The PDK used here is IHP SG13G2 with a modified .lib file: the timing, capacitance and power values were changed, while the .lef, .gds and wire RC files are unchanged. All results below are for the modified .lib, and differ from what the original PDK gives.

`src/rtl/sched_pkg.sv`:
```
// Shared scheduler-side types and limits for the ready instruction queue.
package sched_pkg;

  localparam int INSTR_W_DEFAULT = 32;
  localparam int MAX_READY       = 3;
  localparam int MAX_PUSH        = 2;

  typedef logic [INSTR_W_DEFAULT-1:0] instr_t;
  typedef logic [1:0]                 ready_cnt_t;

endpackage

```
`src/rtl/ready_queue_storage.sv`:
```
// DEPTH x INSTR_W entry array: two in-order write ports at wr_addr, wr_addr+1 and
// three asynchronous read ports at consecutive addresses from rd_addr (all modulo DEPTH).
module ready_queue_storage
  import sched_pkg::*;
#(
  parameter  int DEPTH   = 8,
  parameter  int INSTR_W = INSTR_W_DEFAULT,
  localparam int AW      = $clog2(DEPTH)
) (
  input  logic                                  main_clk,
  input  logic                                  main_rst_n,
  input  logic [MAX_PUSH-1:0]                   wr_en,
  input  logic [AW-1:0]                         wr_addr,
  input  logic [MAX_PUSH-1:0][INSTR_W-1:0]      wr_data,
  input  logic [AW-1:0]                         rd_addr,
  output logic [MAX_READY-1:0][INSTR_W-1:0]     rd_data
);

  logic [DEPTH-1:0][INSTR_W-1:0] mem;

  // Address arithmetic is AW bits wide, so the two writes and the read window wrap naturally.
  always_ff @(posedge main_clk or negedge main_rst_n) begin
    if (!main_rst_n) begin
      mem <= '0;
    end else begin
      for (int p = 0; p < MAX_PUSH; p++) begin
        if (wr_en[p]) mem[wr_addr + AW'(p)] <= wr_data[p];
      end
    end
  end

  always_comb begin
    rd_data = '0;
    for (int k = 0; k < MAX_READY; k++) begin
      rd_data[k] = mem[rd_addr + AW'(k)];
    end
  end

endmodule

```
`src/rtl/ready_instruction_queue.sv`:
```
// Decoded-instruction FIFO feeding the scheduler; every output is derived from registered state.
// Optional starvation/backpressure counters are enabled by READY_QUEUE_STARVE_STATS_EN.
module ready_instruction_queue
  import sched_pkg::*;
#(
  parameter  int DEPTH   = 8,
  parameter  int INSTR_W = INSTR_W_DEFAULT,
  localparam int AW      = $clog2(DEPTH)
) (
  input  logic                              main_clk,
  input  logic                              main_rst_n,
  input  logic [1:0]                        push_count,
  input  logic [MAX_PUSH-1:0][INSTR_W-1:0]  push_instr,
  output logic [1:0]                        push_space,
  output ready_cnt_t                        ready_instruction_count_now,
  output logic [MAX_READY-1:0][INSTR_W-1:0] ready_instruction,
  input  ready_cnt_t                        used_ready_instruction_count,
  input  logic                              jump_triggering_now,
  output logic [AW:0]                       occupancy
`ifdef READY_QUEUE_STARVE_STATS_EN
  ,
  output logic [15:0]                       starve_cycles,
  output logic [15:0]                       backpressure_cycles
`endif
);

  localparam logic [AW:0] DEPTH_L = (AW+1)'(DEPTH);

  logic [AW-1:0]       rd_ptr;
  logic [AW-1:0]       wr_ptr;
  logic [AW:0]         occ;
  logic [AW:0]         free_slots;
  logic [MAX_PUSH-1:0] wr_en;

  // Handshake: decode may push at most push_space entries and the scheduler may retire at
  // most ready_instruction_count_now entries per cycle; both limits come from registered
  // state only, so neither side can form a combinational loop through this queue.
  assign free_slots = DEPTH_L - occ;
  assign push_space = (free_slots >= (AW+1)'(MAX_PUSH)) ? 2'(MAX_PUSH) : free_slots[1:0];
  assign ready_instruction_count_now =
      (occ >= (AW+1)'(MAX_READY)) ? 2'(MAX_READY) : occ[1:0];
  assign occupancy = occ;

  // A flushing cycle must not disturb storage, so its pushes are dropped at the write enables.
  assign wr_en[0] = !jump_triggering_now && (push_count != 2'd0);
  assign wr_en[1] = !jump_triggering_now && push_count[1];

  always_ff @(posedge main_clk or negedge main_rst_n) begin
    if (!main_rst_n) begin
      rd_ptr <= '0;
      wr_ptr <= '0;
      occ    <= '0;
    end else if (jump_triggering_now) begin
      rd_ptr <= '0;
      wr_ptr <= '0;
      occ    <= '0;
    end else begin
      rd_ptr <= rd_ptr + AW'(used_ready_instruction_count);
      wr_ptr <= wr_ptr + AW'(push_count);
      occ    <= occ - (AW+1)'(used_ready_instruction_count) + (AW+1)'(push_count);
    end
  end

  ready_queue_storage #(
    .DEPTH   (DEPTH),
    .INSTR_W (INSTR_W)
  ) u_storage (
    .main_clk   (main_clk),
    .main_rst_n (main_rst_n),
    .wr_en      (wr_en),
    .wr_addr    (wr_ptr),
    .wr_data    (push_instr),
    .rd_addr    (rd_ptr),
    .rd_data    (ready_instruction)
  );

`ifdef READY_QUEUE_STARVE_STATS_EN
  logic [15:0] starve_q;
  logic [15:0] backpressure_q;

  always_ff @(posedge main_clk or negedge main_rst_n) begin
    if (!main_rst_n) begin
      starve_q       <= '0;
      backpressure_q <= '0;
    end else if (jump_triggering_now) begin
      starve_q       <= '0;
      backpressure_q <= '0;
    end else begin
      if (occ == '0 && starve_q != 16'hFFFF) starve_q <= starve_q + 16'd1;
      if (push_space < 2'd2 && push_count == push_space && backpressure_q != 16'hFFFF)
        backpressure_q <= backpressure_q + 16'd1;
    end
  end

  assign starve_cycles       = starve_q;
  assign backpressure_cycles = backpressure_q;
`endif

  push_within_space: assert property (@(posedge main_clk) disable iff (!main_rst_n)
    push_count <= push_space);
  pop_within_ready: assert property (@(posedge main_clk) disable iff (!main_rst_n)
    used_ready_instruction_count <= ready_instruction_count_now);

endmodule

```
`config.mk`:
```
export PLATFORM = ihp-sg13g2
export DESIGN_NAME = ready_instruction_queue
export DESIGN_NICKNAME = d
export VERILOG_FILES = /design/src/rtl/sched_pkg.sv /design/src/rtl/ready_queue_storage.sv /design/src/rtl/ready_instruction_queue.sv
export SDC_FILE = /design/constraint.sdc
export NUM_CORES = 1
export LEC_CHECK = 0
export ABC_AREA = 1
export BUFFER_PORTS_ARGS = -buffer_cell sg13g2_buf_2
export CORE_MARGIN = 22
export CORE_UTILIZATION = 25
export DETAILED_ROUTE_END_ITERATION = 7
export LIB_FILES = /design/modified/sg13g2_stdcell_typ_1p20V_25C.lib
export PLACE_DENSITY_LB_ADDON = 0.12
export SYNTH_ARGS = -nofsm -noshare
export SYNTH_HDL_FRONTEND = slang
export SYNTH_SLANG_ARGS = --single-unit
export TNS_END_PERCENT = 50
```
`constraint.sdc`:
```
create_clock -name main_clk -period 3.2 [get_ports main_clk]
set_clock_uncertainty 0.15 [all_clocks]
set_input_delay 0.32 -clock main_clk [delete_from_list [all_inputs] [get_ports main_clk]]
set_output_delay 0.32 -clock main_clk [all_outputs]
set_load 0.03 [all_outputs]
```
`ihp-sg13g2_excerpts/config.mk`:
```
# Some lines of ihp-sg13g2/config.mk
# The design's config.mk overrides what is set with ?=.
export DONT_USE_CELLS += \
sg13g2_lgcp_1 \
sg13g2_sighold \
sg13g2_slgcp_1 \
sg13g2_dfrbp_2
export MIN_ROUTING_LAYER    ?= Metal2
export MAX_ROUTING_LAYER    ?= Metal5
```
`ihp-sg13g2_excerpts/tech.lef`:
```
# Some lines of ihp-sg13g2/lef/sg13g2_tech.lef
LAYER Metal1
  TYPE ROUTING ;
  DIRECTION HORIZONTAL ;
  PITCH 0.42 ;
  WIDTH 0.16 ;
END Metal1
LAYER Metal2
  TYPE ROUTING ;
  DIRECTION VERTICAL ;
  PITCH 0.48 ;
  WIDTH 0.20 ;
END Metal2
LAYER Metal3
  TYPE ROUTING ;
  DIRECTION HORIZONTAL ;
  PITCH 0.42 ;
  WIDTH 0.20 ;
END Metal3
LAYER Metal4
  TYPE ROUTING ;
  DIRECTION VERTICAL ;
  PITCH 0.48 ;
  WIDTH 0.20 ;
END Metal4
LAYER Metal5
  TYPE ROUTING ;
  DIRECTION HORIZONTAL ;
  PITCH 0.42 ;
  WIDTH 0.20 ;
END Metal5
# Some lines of ihp-sg13g2/lef/sg13g2_stdcell.lef
SITE CoreSite
  CLASS CORE ;
  SIZE 0.48 BY 3.78 ;
END CoreSite
```
`ihp-sg13g2_excerpts/setRC.tcl`:
```
# Some lines of ihp-sg13g2/setRC.tcl
# Resistance in kohm and capacitance in pF, per um of wire. Final timing uses extracted values instead.
set_layer_rc -layer Metal2 -resistance 2.53519E-03 -capacitance 1.69121E-04
set_layer_rc -layer Metal3 -resistance 1.54329E-03 -capacitance 1.82832E-04
set_layer_rc -layer Metal4 -resistance 6.31424E-04 -capacitance 1.66454E-04
set_layer_rc -layer Metal5 -resistance 6.84051E-04 -capacitance 8.57431E-05
set_wire_rc -signal -resistance 2.07259E-03 -capacitance 1.73072E-04
set_wire_rc -clock -resistance 2.48603E-03 -capacitance 1.44812E-04
```
`ihp-sg13g2_excerpts/modified/cells.lib`:
```
/* Modified .lib (not the original IHP SG13G2 values) */
/* An excerpt, not the whole library; the values are the modified ones that the flow read. It holds,
   for a selection of cell families, the type with the most instances after synthesis of run 1. It
   also covers part of the worst setup path after layout of run 1. Some of that path's arcs have
   their delay table, with only the index points near the path's slews and loads. Of an arc's
   conditions, only those that set its delay on the path are kept. The other tables are samples, cut
   to their first index points. Other cells, attributes and tables are omitted. */
/* /design/modified/sg13g2_stdcell_typ_1p20V_25C.lib (modified) */
library (sg13g2_stdcell_typ_1p20V_25C) {
  delay_model : table_lookup;
  capacitive_load_unit (1,pf);
  leakage_power_unit : "1pW";
  time_unit : "1ns";
  voltage_unit : "1V";
  nom_voltage : 1.2;
  power_lut_template (POWER_7x7ds1) {
    variable_1 : input_transition_time;
    variable_2 : total_output_net_capacitance;
  }
  lu_table_template (TIMING_DELAY_7x7ds1) {
    variable_1 : input_net_transition;
    variable_2 : total_output_net_capacitance;
  }
  power_lut_template (passive_POWER_7x1ds1) {
    variable_1 : input_transition_time;
  }
  cell (sg13g2_a21o_1) {
    area : 12.7008;
    cell_leakage_power : 147.215;
    pin (X) {
      direction : "output";
      function : "((A1*A2)+B1)";
      timing () {
        related_pin : "A1";
        timing_sense : positive_unate;
        timing_type : combinational;
        cell_rise (TIMING_DELAY_7x7ds1) {
          index_1 ("0.0186, 0.0966");
          index_2 ("0.001, 0.0234");
          values ( \
            "0.0686534, 0.128741", \
            "0.0991465, 0.15934" \
          );
        }
      }
    }
    pin (A1) {
      direction : "input";
      capacitance : 0.00271758;
    }
    pin (A2) {
      direction : "input";
      capacitance : 0.00280734;
    }
    pin (B1) {
      direction : "input";
      capacitance : 0.00263163;
    }
  }
  cell (sg13g2_and3_1) {
    area : 12.7008;
    cell_leakage_power : 99.7302;
    pin (X) {
      direction : "output";
      function : "(A*B*C)";
      timing () {
        related_pin : "A";
        timing_sense : positive_unate;
        timing_type : combinational;
        cell_rise (TIMING_DELAY_7x7ds1) {
          index_1 ("0.0186, 0.0966, 0.174");
          index_2 ("0.001, 0.0234, 0.039");
          values ( \
            "0.0674253, 0.124131, 0.157103", \
            "0.091275, 0.148363, 0.181552", \
            "0.108637, 0.166877, 0.200081" \
          );
        }
      }
    }
    pin (A) {
      direction : "input";
      capacitance : 0.00220608;
    }
    pin (B) {
      direction : "input";
      capacitance : 0.00218754;
    }
    pin (C) {
      direction : "input";
      capacitance : 0.00219456;
    }
  }
  cell (sg13g2_buf_1) {
    area : 7.2576;
    pin (X) {
      direction : "output";
      function : "A";
      timing () {
        related_pin : "A";
        timing_sense : positive_unate;
        timing_type : combinational;
        cell_rise (TIMING_DELAY_7x7ds1) {
          index_1 ("0.0186, 0.0966, 0.174, 0.3294, 0.6408");
          index_2 ("0.0234, 0.039, 0.0648");
          values ( \
            "0.118774, 0.163658, 0.237744", \
            "0.153705, 0.198661, 0.272631", \
            "0.175902, 0.220773, 0.294867", \
            "0.208785, 0.253572, 0.327331", \
            "0.256478, 0.300881, 0.374546" \
          );
        }
      }
    }
    pin (A) {
      direction : "input";
      capacitance : 0.00210495;
    }
  }
  cell (sg13g2_buf_2) {
    area : 9.072;
    cell_leakage_power : 141.605;
    pin (X) {
      direction : "output";
      function : "A";
    }
    pin (A) {
      direction : "input";
      capacitance : 0.00243591;
    }
  }
  cell (sg13g2_dfrbpq_1) {
    area : 48.9888;
    cell_leakage_power : 306.31;
    pin (Q) {
      direction : "output";
      function : "IQ";
      timing () {
        related_pin : "CLK";
        timing_sense : non_unate;
        timing_type : rising_edge;
        cell_rise (TIMING_DELAY_7x7ds1) {
          index_1 ("0.0186, 0.0966");
          index_2 ("0.001, 0.0234, 0.039");
          values ( \
            "0.173506, 0.245927, 0.294008", \
            "0.21521, 0.288269, 0.336479" \
          );
        }
      }
    }
    pin (CLK) {
      direction : "input";
      capacitance : 0.00240962;
      internal_power () {
        rise_power (passive_POWER_7x1ds1) {
          index_1 ("0.0186, 0.0966, 0.174");
          values ( \
            "0.00994212, 0.00959445, 0.00961821" \
          );
        }
      }
    }
    pin (D) {
      direction : "input";
      capacitance : 0.00123507;
    }
    pin (RESET_B) {
      direction : "input";
      capacitance : 0.00442539;
    }
    ff (IQ,IQN) {
      clear : "RESET_B'";
      clocked_on : "CLK";
      next_state : "D";
    }
  }
  cell (sg13g2_inv_1) {
    area : 5.4432;
    cell_leakage_power : 56.7029;
    pin (Y) {
      direction : "output";
      function : "!(A)";
      timing () {
        related_pin : "A";
        timing_sense : negative_unate;
        timing_type : combinational;
        cell_rise (TIMING_DELAY_7x7ds1) {
          index_1 ("0.0186, 0.0966");
          index_2 ("0.001, 0.0234, 0.039");
          values ( \
            "0.0160405, 0.0662196, 0.0999469", \
            "0.0310701, 0.0993556, 0.134427" \
          );
        }
      }
    }
    pin (A) {
      direction : "input";
      capacitance : 0.0026954;
    }
  }
  cell (sg13g2_mux2_1) {
    area : 18.144;
    cell_leakage_power : 256.193;
    pin (X) {
      direction : "output";
      function : "(!S*A0)+(S*A1)";
      timing () {
        related_pin : "S";
        timing_sense : negative_unate;
        timing_type : combinational;
        when : "(A0 * !A1)";
        cell_fall (TIMING_DELAY_7x7ds1) {
          index_1 ("0.0966, 0.174");
          index_2 ("0.001, 0.0234");
          values ( \
            "0.115235, 0.159458", \
            "0.129488, 0.173633" \
          );
        }
      }
    }
    pin (A0) {
      direction : "input";
      capacitance : 0.00211322;
    }
    pin (A1) {
      direction : "input";
      capacitance : 0.0021923;
    }
    pin (S) {
      direction : "input";
      capacitance : 0.00383824;
    }
  }
  cell (sg13g2_nand2_1) {
    area : 7.2576;
    cell_leakage_power : 52.8096;
    pin (Y) {
      direction : "output";
      function : "!(A*B)";
      internal_power () {
        related_pin : "B";
        rise_power (POWER_7x7ds1) {
          index_1 ("0.0186, 0.0966, 0.174");
          index_2 ("0.001, 0.0234, 0.039");
          values ( \
            "0.00203324, 0.00218702, 0.0021613", \
            "0.00187423, 0.00204513, 0.00205055", \
            "0.00199549, 0.00198085, 0.00201953" \
          );
        }
      }
    }
    pin (A) {
      direction : "input";
      capacitance : 0.00303023;
    }
    pin (B) {
      direction : "input";
      capacitance : 0.00312703;
    }
  }
  cell (sg13g2_nand4_1) {
    area : 10.8864;
    pin (Y) {
      direction : "output";
      function : "!(A*B*C*D)";
      timing () {
        related_pin : "D";
        timing_sense : negative_unate;
        timing_type : combinational;
        cell_fall (TIMING_DELAY_7x7ds1) {
          index_1 ("0.0186, 0.0966");
          index_2 ("0.001, 0.0234");
          values ( \
            "0.0572398, 0.180014", \
            "0.0750679, 0.20009" \
          );
        }
      }
    }
    pin (A) {
      direction : "input";
      capacitance : 0.00301458;
    }
    pin (B) {
      direction : "input";
      capacitance : 0.00316086;
    }
    pin (C) {
      direction : "input";
      capacitance : 0.00318052;
    }
    pin (D) {
      direction : "input";
      capacitance : 0.00314931;
    }
  }
  cell (sg13g2_nor2_1) {
    area : 7.2576;
    cell_leakage_power : 87.0697;
    pin (Y) {
      direction : "output";
      function : "!(A+B)";
      timing () {
        related_pin : "A";
        timing_sense : negative_unate;
        timing_type : combinational;
        cell_rise (TIMING_DELAY_7x7ds1) {
          index_1 ("0.0186, 0.0966, 0.174");
          index_2 ("0.001, 0.0234, 0.039");
          values ( \
            "0.0385921, 0.159084, 0.24168", \
            "0.0603618, 0.187717, 0.270591", \
            "0.0721906, 0.2127, 0.296632" \
          );
        }
      }
    }
    pin (A) {
      direction : "input";
      capacitance : 0.00316231;
    }
    pin (B) {
      direction : "input";
      capacitance : 0.00303582;
    }
  }
  cell (sg13g2_o21ai_1) {
    area : 9.072;
    cell_leakage_power : 116.509;
    pin (Y) {
      direction : "output";
      function : "!((A1+A2)*B1)";
      timing () {
        related_pin : "A1";
        timing_sense : negative_unate;
        timing_type : combinational;
        cell_rise (TIMING_DELAY_7x7ds1) {
          index_1 ("0.0186, 0.0966");
          index_2 ("0.001, 0.0234, 0.039");
          values ( \
            "0.0574837, 0.192319, 0.284646", \
            "0.0819995, 0.220188, 0.312758" \
          );
        }
      }
      internal_power () {
        related_pin : "B1";
        rise_power (POWER_7x7ds1) {
          index_1 ("0.0186, 0.0966");
          index_2 ("0.001, 0.0234, 0.039");
          values ( \
            "0.0012083, 0.00157471, 0.00156927", \
            "0.00109887, 0.00140631, 0.00143412" \
          );
        }
      }
    }
    pin (A1) {
      direction : "input";
      capacitance : 0.00279839;
    }
    pin (A2) {
      direction : "input";
      capacitance : 0.0027727;
    }
    pin (B1) {
      direction : "input";
      capacitance : 0.00266399;
    }
  }
  cell (sg13g2_xnor2_1) {
    area : 14.5152;
    cell_leakage_power : 157.761;
    pin (Y) {
      direction : "output";
      function : "!(A^B)";
      timing () {
        related_pin : "A";
        timing_sense : non_unate;
        timing_type : combinational;
        cell_rise (TIMING_DELAY_7x7ds1) {
          index_1 ("0.0186, 0.0966");
          index_2 ("0.001, 0.0234, 0.039");
          values ( \
            "0.0342695, 0.117441, 0.174099", \
            "0.0516208, 0.137707, 0.194594" \
          );
        }
      }
    }
    pin (A) {
      direction : "input";
      capacitance : 0.00511583;
    }
    pin (B) {
      direction : "input";
      capacitance : 0.00463036;
    }
  }
}
```
# results with the modified .lib
Use of the excerpt's cells after synthesis of run 1
{ "synth_cells_by_type": {"columns": ["cell_type", "n", "area_um2"], "rows": [
  ["nand2_1", 890, 6459.3],
  ["dfrbpq_1", 266, 13031.0],
  ["o21ai_1", 248, 2249.9],
  ["a21o_1", 117, 1486.0],
  ["inv_1", 107, 582.4],
  ["mux2_1", 95, 1723.7],
  ["nand4_1", 90, 979.8],
  ["buf_2", 85, 771.1],
  ["buf_1", 72, 522.5],
  ["nor2_1", 17, 123.4],
  ["xnor2_1", 4, 58.1],
  ["and3_1", 1, 12.7],
  ["other types (17)", 442, 5479.5],
  ["total", 2434, 33479.3]
]} }

Worst setup path after layout of run 1, arc by arc
Extracted parasitics: loads include the wires, and delays are computed at the effective capacitance, not at the whole load.
{ "layout_launch": {"kind": "register to output", "launch_clk_at_ns": 0.2876} }
{ "layout_arcs": {"columns": ["cell_type", "pins", "edges", "wire_delay_in_ns", "input_transition_ns", "output_load_pF", "arc_delay_ns", "t_out_ns"], "rows": [
  ["dfrbpq_1", "CLK to Q", "rise to rise", 0.0000, 0.0289, 0.0180, 0.2340, 0.5216],
  ["buf_1", "A to X", "rise to rise", 0.0001, 0.0897, 0.0440, 0.2090, 0.7308],
  ["buf_1", "A to X", "rise to rise", 0.0015, 0.1897, 0.0264, 0.1877, 0.9200],
  ["buf_1", "A to X", "rise to rise", 0.0004, 0.1179, 0.0357, 0.1947, 1.1150],
  ["buf_1", "A to X", "rise to rise", 0.0004, 0.1556, 0.0482, 0.2405, 1.3560],
  ["buf_1", "A to X", "rise to rise", 0.0021, 0.2073, 0.0319, 0.2072, 1.5654],
  ["buf_1", "A to X", "rise to rise", 0.0004, 0.1406, 0.0308, 0.1874, 1.7531],
  ["mux2_1", "S to X", "rise to fall", 0.0002, 0.1355, 0.0084, 0.1369, 1.8902],
  ["nand2_1", "A to Y", "fall to rise", 0.0001, 0.0332, 0.0060, 0.0288, 1.9191],
  ["nand4_1", "D to Y", "rise to fall", 0.0001, 0.0482, 0.0030, 0.0750, 1.9942],
  ["buf_2", "A to X", "fall to fall", 0.0000, 0.0511, 0.0370, 0.1282, 2.1223]
]} }
{ "layout_path_end": {"arrival_ns": 2.1231, "required_time_ns": 2.7300, "setup_slack_ns": 0.6069} }

# results with the modified .lib
==> results of run 1 <==
-- cells in the final DEF (no fill, tap or decap), types with 50 or more instances in the layout --
master    instances
a21o_1          117
buf_1           263
buf_16           50
buf_2           186
dfrbpq_1        266
inv_1           107
mux2_1           95
nand2_1         890
nand2b_1         64
nand3_1         193
nand4_1          90
o21ai_1         248
-- final timing paths --
check	slack [ns]	end	cells after the start	from
max	0.61	ready_instruction[11]	10	rd_ptr[0]$_DFF_PN0_
min	0.08	u_storage.mem[194]$_DFF_PN0_	3	push_instr[2]
max reg2reg	1.17	u_storage.mem[101]$_DFF_PN0_	8	wr_ptr[0]$_DFF_PN0_
min reg2reg	0.15	u_storage.mem[0]$_DFF_PN0_	2	u_storage.mem[0]$_DFF_PN0_
max in group asynchronous	1.79	u_storage.mem[101]$_DFF_PN0_	5	main_rst_n
min in group asynchronous	0.36	u_storage.mem[94]$_DFF_PN0_	2	main_rst_n
-- state kept, by name (all words and copies together), names as in the netlist --
name           count
occupancy          4
u_storage.mem    256
rd_ptr             3
wr_ptr             3
-- through the flow --
| stage | instance area (um^2) | cells | setup WS (ns) |
|---|---|---|---|
| after floorplan | 33500 | 2434 | 1.80 |
| after global placement | 33800 | 2639 | 0.957 |
| after detailed placement | 33800 | 2639 | 0.911 |
| after CTS | 36100 | 2689 | 0.552 |
| after global routing | 36100 | 2689 | 0.386 |
| final | 36100 | 2697 | 0.607 |
-- cells by family (layout without fill, tap and decap cells) --
kind of cell,Yosys count,count (layout)
AOI/OAI and AO/OA,413,413
xor gates and xnor gates,7,7
buffers and inverters,375,630
DFF,266,266
muxes,95,95
other,0,8
and+or+nand+nor,1278,1278
-- report_power, final --
part / switching, uW / internal (uW)
logic: 2170 / 1280
registers: 728 / 5630
clock network: 1100 / 1730
-- per-layer routing --
| metal | global-route usage (%) | share of wire [%] |
|---|---|---|
| Metal2 | 20.6 | 50 |
| Metal4 | 0.0855 | 3.1 |
| Metal3 | 14.8 | 47 |
| Metal5 | 0.0183 | 0.072 |
-- area by class of cell --
cell class | count | area share [%]
Timing Repair Buffer | 452 | 10.1
Antenna cell | 8 | 0.121
Clock buffer | 50 | 6.28
Multi-Input combinational cell | 1793 | 45.2
Inverter | 128 | 2.17
Sequential cell | 266 | 36.1
-- critical path, delay by kind of cell, from the launching register on --
kind,cells,cell delay [ns]
flops,1,0.23
mux,1,0.14
simple gates,2,0.10
buf+inv,7,1.36
-- cells in the mapped netlist (32+ instances only) --
cell / number
nand2_1: 890
buf_1: 72
buf_2: 85
dfrbpq_1: 266
buf_8: 50
nand4_1: 90
nand2b_1: 64
inv_1: 107
a221oi_1: 32
a21o_1: 117
mux2_1: 95
o21ai_1: 248
nand3_1: 193
==> impl_metrics.py, run 1 <==
metrics = {
    "sta": {
        "report.final.slew_viol_count": 0,
        "drv_fanout": 1,
        "slew_headroom_pct": 70.6,
        "period_needed_ns": 2.59,
        "finalCritPeriodShare_pct": 81.0,
        "max_freq_ghz": 0.386,
        "final_hold_viol_count": 0,
        "whs_ns": 0.0774,
        "setup_viol": 0,
        "worstMarginPinSlew_ns": 0.737,
        "rsz0062_at_grt": "false",
        "setup_tns_ns": 0,
    },
    "critical_path": {
        "cp-end-kind": "primary output",
        "worstPathCellList": "buf_1, buf_1, buf_1, buf_1, buf_1, buf_1, mux2_1, nand2_1, nand4_1, buf_2",
        "max_stage_delay_ns": 0.24,
        "timing_worst_setup_path_type": "reg -> out",
        "crit_top_cell": "buf_1",
        "crit_arrival_ns": 2.12,
        "path_max_fanout": 8,
        "crit_required_ns": 2.73,
        "cp-start-kind": "flip-flop",
        "slowest_stage": "buf_1",
    },
    "placed_design": {
        "gp_congestion": 0.499,
        "port_buffers": 174,
        "dpl.hpwl_um": 90500,
    },
    "detailed_routing": {
        "antenna_left": 0,
        "wl_metal3_um": 53700,
        "firstDrtPassIters": 4,
        "vias_per_cell": 6.69,
        "post_drt_wl_per_cell_um": 42.5,
        "dr_wl_metal4_um": 3540,
        "wl_metal2_um": 57400,
        "routed_wl_um": 115000,
        "vias": 18000,
        "route.detailed.drc": 0,
        "dr.first_iter.drc_count": 956,
    },
    "pwr": {
        "p_per_area_nw_per_um2": 350,
        "ir_drop_mv": 8.99,
        "power_uw": 12600,
        "power.leakage_uw": 4.68,
    },
    "cells_and_area": {
        "nNetsFinal": 2755,
        "drive_gt1_share_pct": 10.3,
        "syn_to_final_growth_pct": 7.85,
        "utilization_pct": 27.2,
        "multiInputGateArea_um2": 16300,
        "regArea_um2": 13000,
        "fillers": 9249,
    },
    "yosys": {
        "synth_xor_area_share_pct": 0.303,
        "yosysTopAreaCell": "dfrbpq_1",
        "synth_comb_area_leader": "simple AND/OR/NAND/NOR gates",
        "synth_compound_area_share_pct": 13.0,
        "yosysWarnings": 1,
        "synth_top_area_share_pct": 38.9,
        "avgSynthCellArea_um2": 13.8,
        "ys_ff_latch": 266,
        "ys_seq_area_share_pct": 38.9,
        "yosys-mux-area-fraction_pct": 5.15,
        "netlist_top_cells_area": "dfrbpq_1, nand2_1, o21ai_1, nand3_1, mux2_1",
        "synth_cells": 2434,
        "synth.distinct_cells": 29,
        "synth_area_um2": 33500,
        "synth_top_flop_cell": "dfrbpq_1",
        "synth-simple-area-share_pct": 30.4,
        "synth_nets": 2505,
    },
    "global_routing": {
        "grtUsageTotal_pct": 8.76,
        "grt_max_degree": 9,
        "grt_antenna_before_repair": 1,
        "grt_overflow": 0,
        "grt_pass1_vias": 18100,
        "grt_first_pass_wirelength_um": 160000,
    },
    "die": {
        "fp-row-count": 96,
        "io_pins": 175,
        "tap_cells": 0,
        "start_util_pct": 25.2,
        "die_y_um": 410,
        "core_um2": 133000,
        "dieArea_um2": 168000,
        "fp.dieW_um": 410,
    },
    "clock_network": {
        "root_buffer": "buf_16",
        "htreeDepth": 3,
        "numCtsBuffers": 43,
        "cts_setup_buffers": 0,
        "cts.sinks": 266,
        "clock_latency_ns": 0.29,
        "post_cts_resized": 0,
        "cts_buffer_depth": 3,
        "path_clk_slew_ns": 0.03,
        "hold_buffers": 0,
        "cts_tree": "done",
    },
    "outcome": {
        "status": "finished, violations left",
        "violations": "max-fanout violations",
    },
    "hold_path": {
        "hold_path_class": "in -> reg",
    },
    "flow_run": {
        "max_cap_viol_count": 0,
    },
}
No activity file was read; power rests on OpenSTA's default activity.
==> run 2: changes to the inputs <==
==> constraint.sdc (replaced) <==
create_clock -name main_clk -period 2.1 [get_ports main_clk]
set_clock_uncertainty 0.15 [all_clocks]
set_input_delay 0.21 -clock main_clk [delete_from_list [all_inputs] [get_ports main_clk]]
set_output_delay 0.21 -clock main_clk [all_outputs]
set_load 0.03 [all_outputs]
# results with the modified .lib
==> run 2 against run 1 <==
Effect of this change: the run now ends clean; utilization increased by 1.5 points; die area unchanged; sequential share of layout area decreased by 1.8 points; hold slack got worse by 0.0065 ns.
==> impl_metrics.py, run 2 (same netlist as run 1, synthesis figures left out) <==
metrics = {
    "die": {
        "die_y_um": 410,
        "core_um2": 133000,
        "fp.dieW_um": 410,
        "io_pins": 175,
        "fp-row-count": 96,
        "start_util_pct": 25.2,
        "tap_cells": 0,
        "dieArea_um2": 168000,
    },
    "cells_and_area": {
        "nNetsFinal": 2882,
        "layout_commonest_cell": "nand2_1",
        "fillers": 9190,
        "multiInputGateArea_um2": 16300,
        "drive_gt1_share_pct": 12.9,
        "regMostFlops": "u_storage.mem",
        "regArea_um2": 13000,
        "utilization_pct": 28.7,
        "largest_reg_flops": 256,
        "syn_to_final_growth_pct": 13.6,
        "final_cell_mix": "nand2_1, dfrbpq_1, buf_2",
        "antenna_cells": 0,
    },
    "critical_path": {
        "ff2ff_path_depth": 8,
        "max_stage_delay_ns": 0.37,
        "crit_required_ns": 2.10,
        "worst-path-buf-inv": 7,
        "slowest_stage": "dlygate4sd3_1",
        "worstPathCellList": "dlygate4sd3_1, buf_2, inv_1, o21ai_1, buf_1, nor2_1, buf_2, buf_1, nand2_1, nand3_1, dlygate4sd3_1",
        "cp-start-kind": "primary input",
        "timing_worst_setup_path_type": "in -> reg",
        "path_depth": 11,
        "cp-end-kind": "flip-flop",
        "path_max_fanout": 8,
        "crit_family": "buffers and inverters",
        "crit_arrival_ns": 2.06,
    },
    "sta": {
        "report.final.slew_viol_count": 0,
        "setup_tns_ns": 0,
        "drv_fanout": 0,
        "finalCritPeriodShare_pct": 97.8,
        "worstMarginPinSlew_ns": 0.496,
        "max_freq_ghz": 0.487,
        "period_needed_ns": 2.05,
        "rsz0062_at_grt": "true",
        "final_hold_viol_count": 0,
        "setup_slack_ns": 0.0458,
        "whs_ns": 0.0709,
        "slew_headroom_pct": 80.2,
        "setup_viol": 0,
    },
    "pwr": {
        "p_per_area_nw_per_um2": 512,
        "power.leakage_uw": 4.63,
        "power_uw": 19500,
        "ir_drop_mv": 23.6,
    },
    "detailed_routing": {
        "routed_wl_um": 118000,
        "wl_metal2_um": 59700,
        "dr_wl_metal4_um": 2560,
        "dr.first_iter.drc_count": 977,
        "firstDrtPassIters": 4,
        "wl_metal3_um": 55600,
        "post_drt_wl_per_cell_um": 41.9,
        "route.detailed.drc": 0,
        "antenna_left": 0,
        "vias": 18400,
        "vias_per_cell": 6.53,
    },
    "global_routing": {
        "grt_max_degree": 9,
        "grt_overflow": 0,
        "grtUsageTotal_pct": 9.04,
        "grt_pass1_vias": 18900,
        "grt_first_pass_wirelength_um": 166000,
        "grt_antenna_before_repair": 0,
    },
    "clock_network": {
        "htreeDepth": 3,
        "cts.sinks": 266,
        "cts_buffer_depth": 3,
        "path_clk_slew_ns": 0.03,
        "clock_latency_ns": 0.29,
        "cts_tree": "done",
        "numCtsBuffers": 43,
        "root_buffer": "buf_16",
    },
    "placed_design": {
        "dpl_worst_slack_ns": 0.183,
        "port_buffers": 174,
        "dpl.hpwl_um": 91600,
        "gp_congestion": 0.486,
    },
    "hold_path": {
        "hold_depth": 4,
        "hold_path_class": "in -> reg",
    },
    "outcome": {
        "status": "complete, no violations",
    },
    "flow_run": {
        "max_cap_viol_count": 0,
    },
}
[run 2: cell types whose count changed in the layout (fill, tap and decap cells not counted), moves of 2 or more]
cell	change
dlygate4sd3_1	+85
buf_2	+71
buf_1	-40
antennanp	-8
buf_8	+7
buf_4	+4
nor2_1	-2
nor2_2	+2
[run 2: final timing paths]
path	start	endpoint	slack [ns]
max in group asynchronous	main_rst_n	u_storage.mem[96]$_DFF_PN0_	1.04
worst min register to register	u_storage.mem[3]$_DFF_PN0_	u_storage.mem[3]$_DFF_PN0_	0.15
worst max register to register	wr_ptr[0]$_DFF_PN0_	u_storage.mem[59]$_DFF_PN0_	0.25
worst max-delay path	jump_triggering_now	u_storage.mem[59]$_DFF_PN0_	0.05
worst min-delay path	push_count[1]	wr_ptr[2]$_DFF_PN0_	0.07
min in group asynchronous	main_rst_n	u_storage.mem[27]$_DFF_PN0_	0.21
[run 2: stage by stage]
stage          instances  instance area (um^2)
4_1_cts             2814                 38000
3_5_place_dp        2679                 34300
2_1_floorplan       2434                 33500
6_report            2816                 38000
3_3_place_gp        2679                 34300
5_1_grt             2816                 38000
[run 2: per-layer routing]
layer | GRT usage, % | vias to the layer above | share of wire (%)
Metal1 | - | 8988 | -
Metal2 | 21.0 | 9006 | 51
Metal3 | 15.6 | 399 | 47
Metal4 | 0.0805 | 2 | 2.2
Metal5 | 0 | - | 0.033
[run 2: cell type report]
| class | instances | area share [%] |
|---|---|---|
| Multi-Input combinational cell | 1793 | 43.0 |
| Sequential cell | 266 | 34.3 |
| Inverter | 128 | 2.06 |
| Clock buffer | 50 | 5.96 |
| Timing Repair Buffer | 579 | 14.8 |
[run 2: where the power goes]
part           internal (uW)  total [uW]  switching (uW)
clock                   2630        4310            1670
combinational           2130        5450            3320
sequential              8580        9730            1150
total                  13300       19500            6150
[run 2: worst register-to-register path: stages, from the launching register on]
cell,delay (ns)
dfrbpq_1,0.26
nor2_2,0.09
nand2_1,0.06
nor2_1,0.09
buf_1,0.27
buf_1,0.32
nand2_1,0.07
nand3_1,0.03
dlygate4sd3_1,0.37
[run 2: what timing repair did]
item,CTS,global route
resized for setup,7,26
gates cloned,0,0
setup buffers,0,2
hold buffers,85,0
endpoints found under the hold margin,140,0
setup endpoints to repair,45,82
pin swaps,0,1
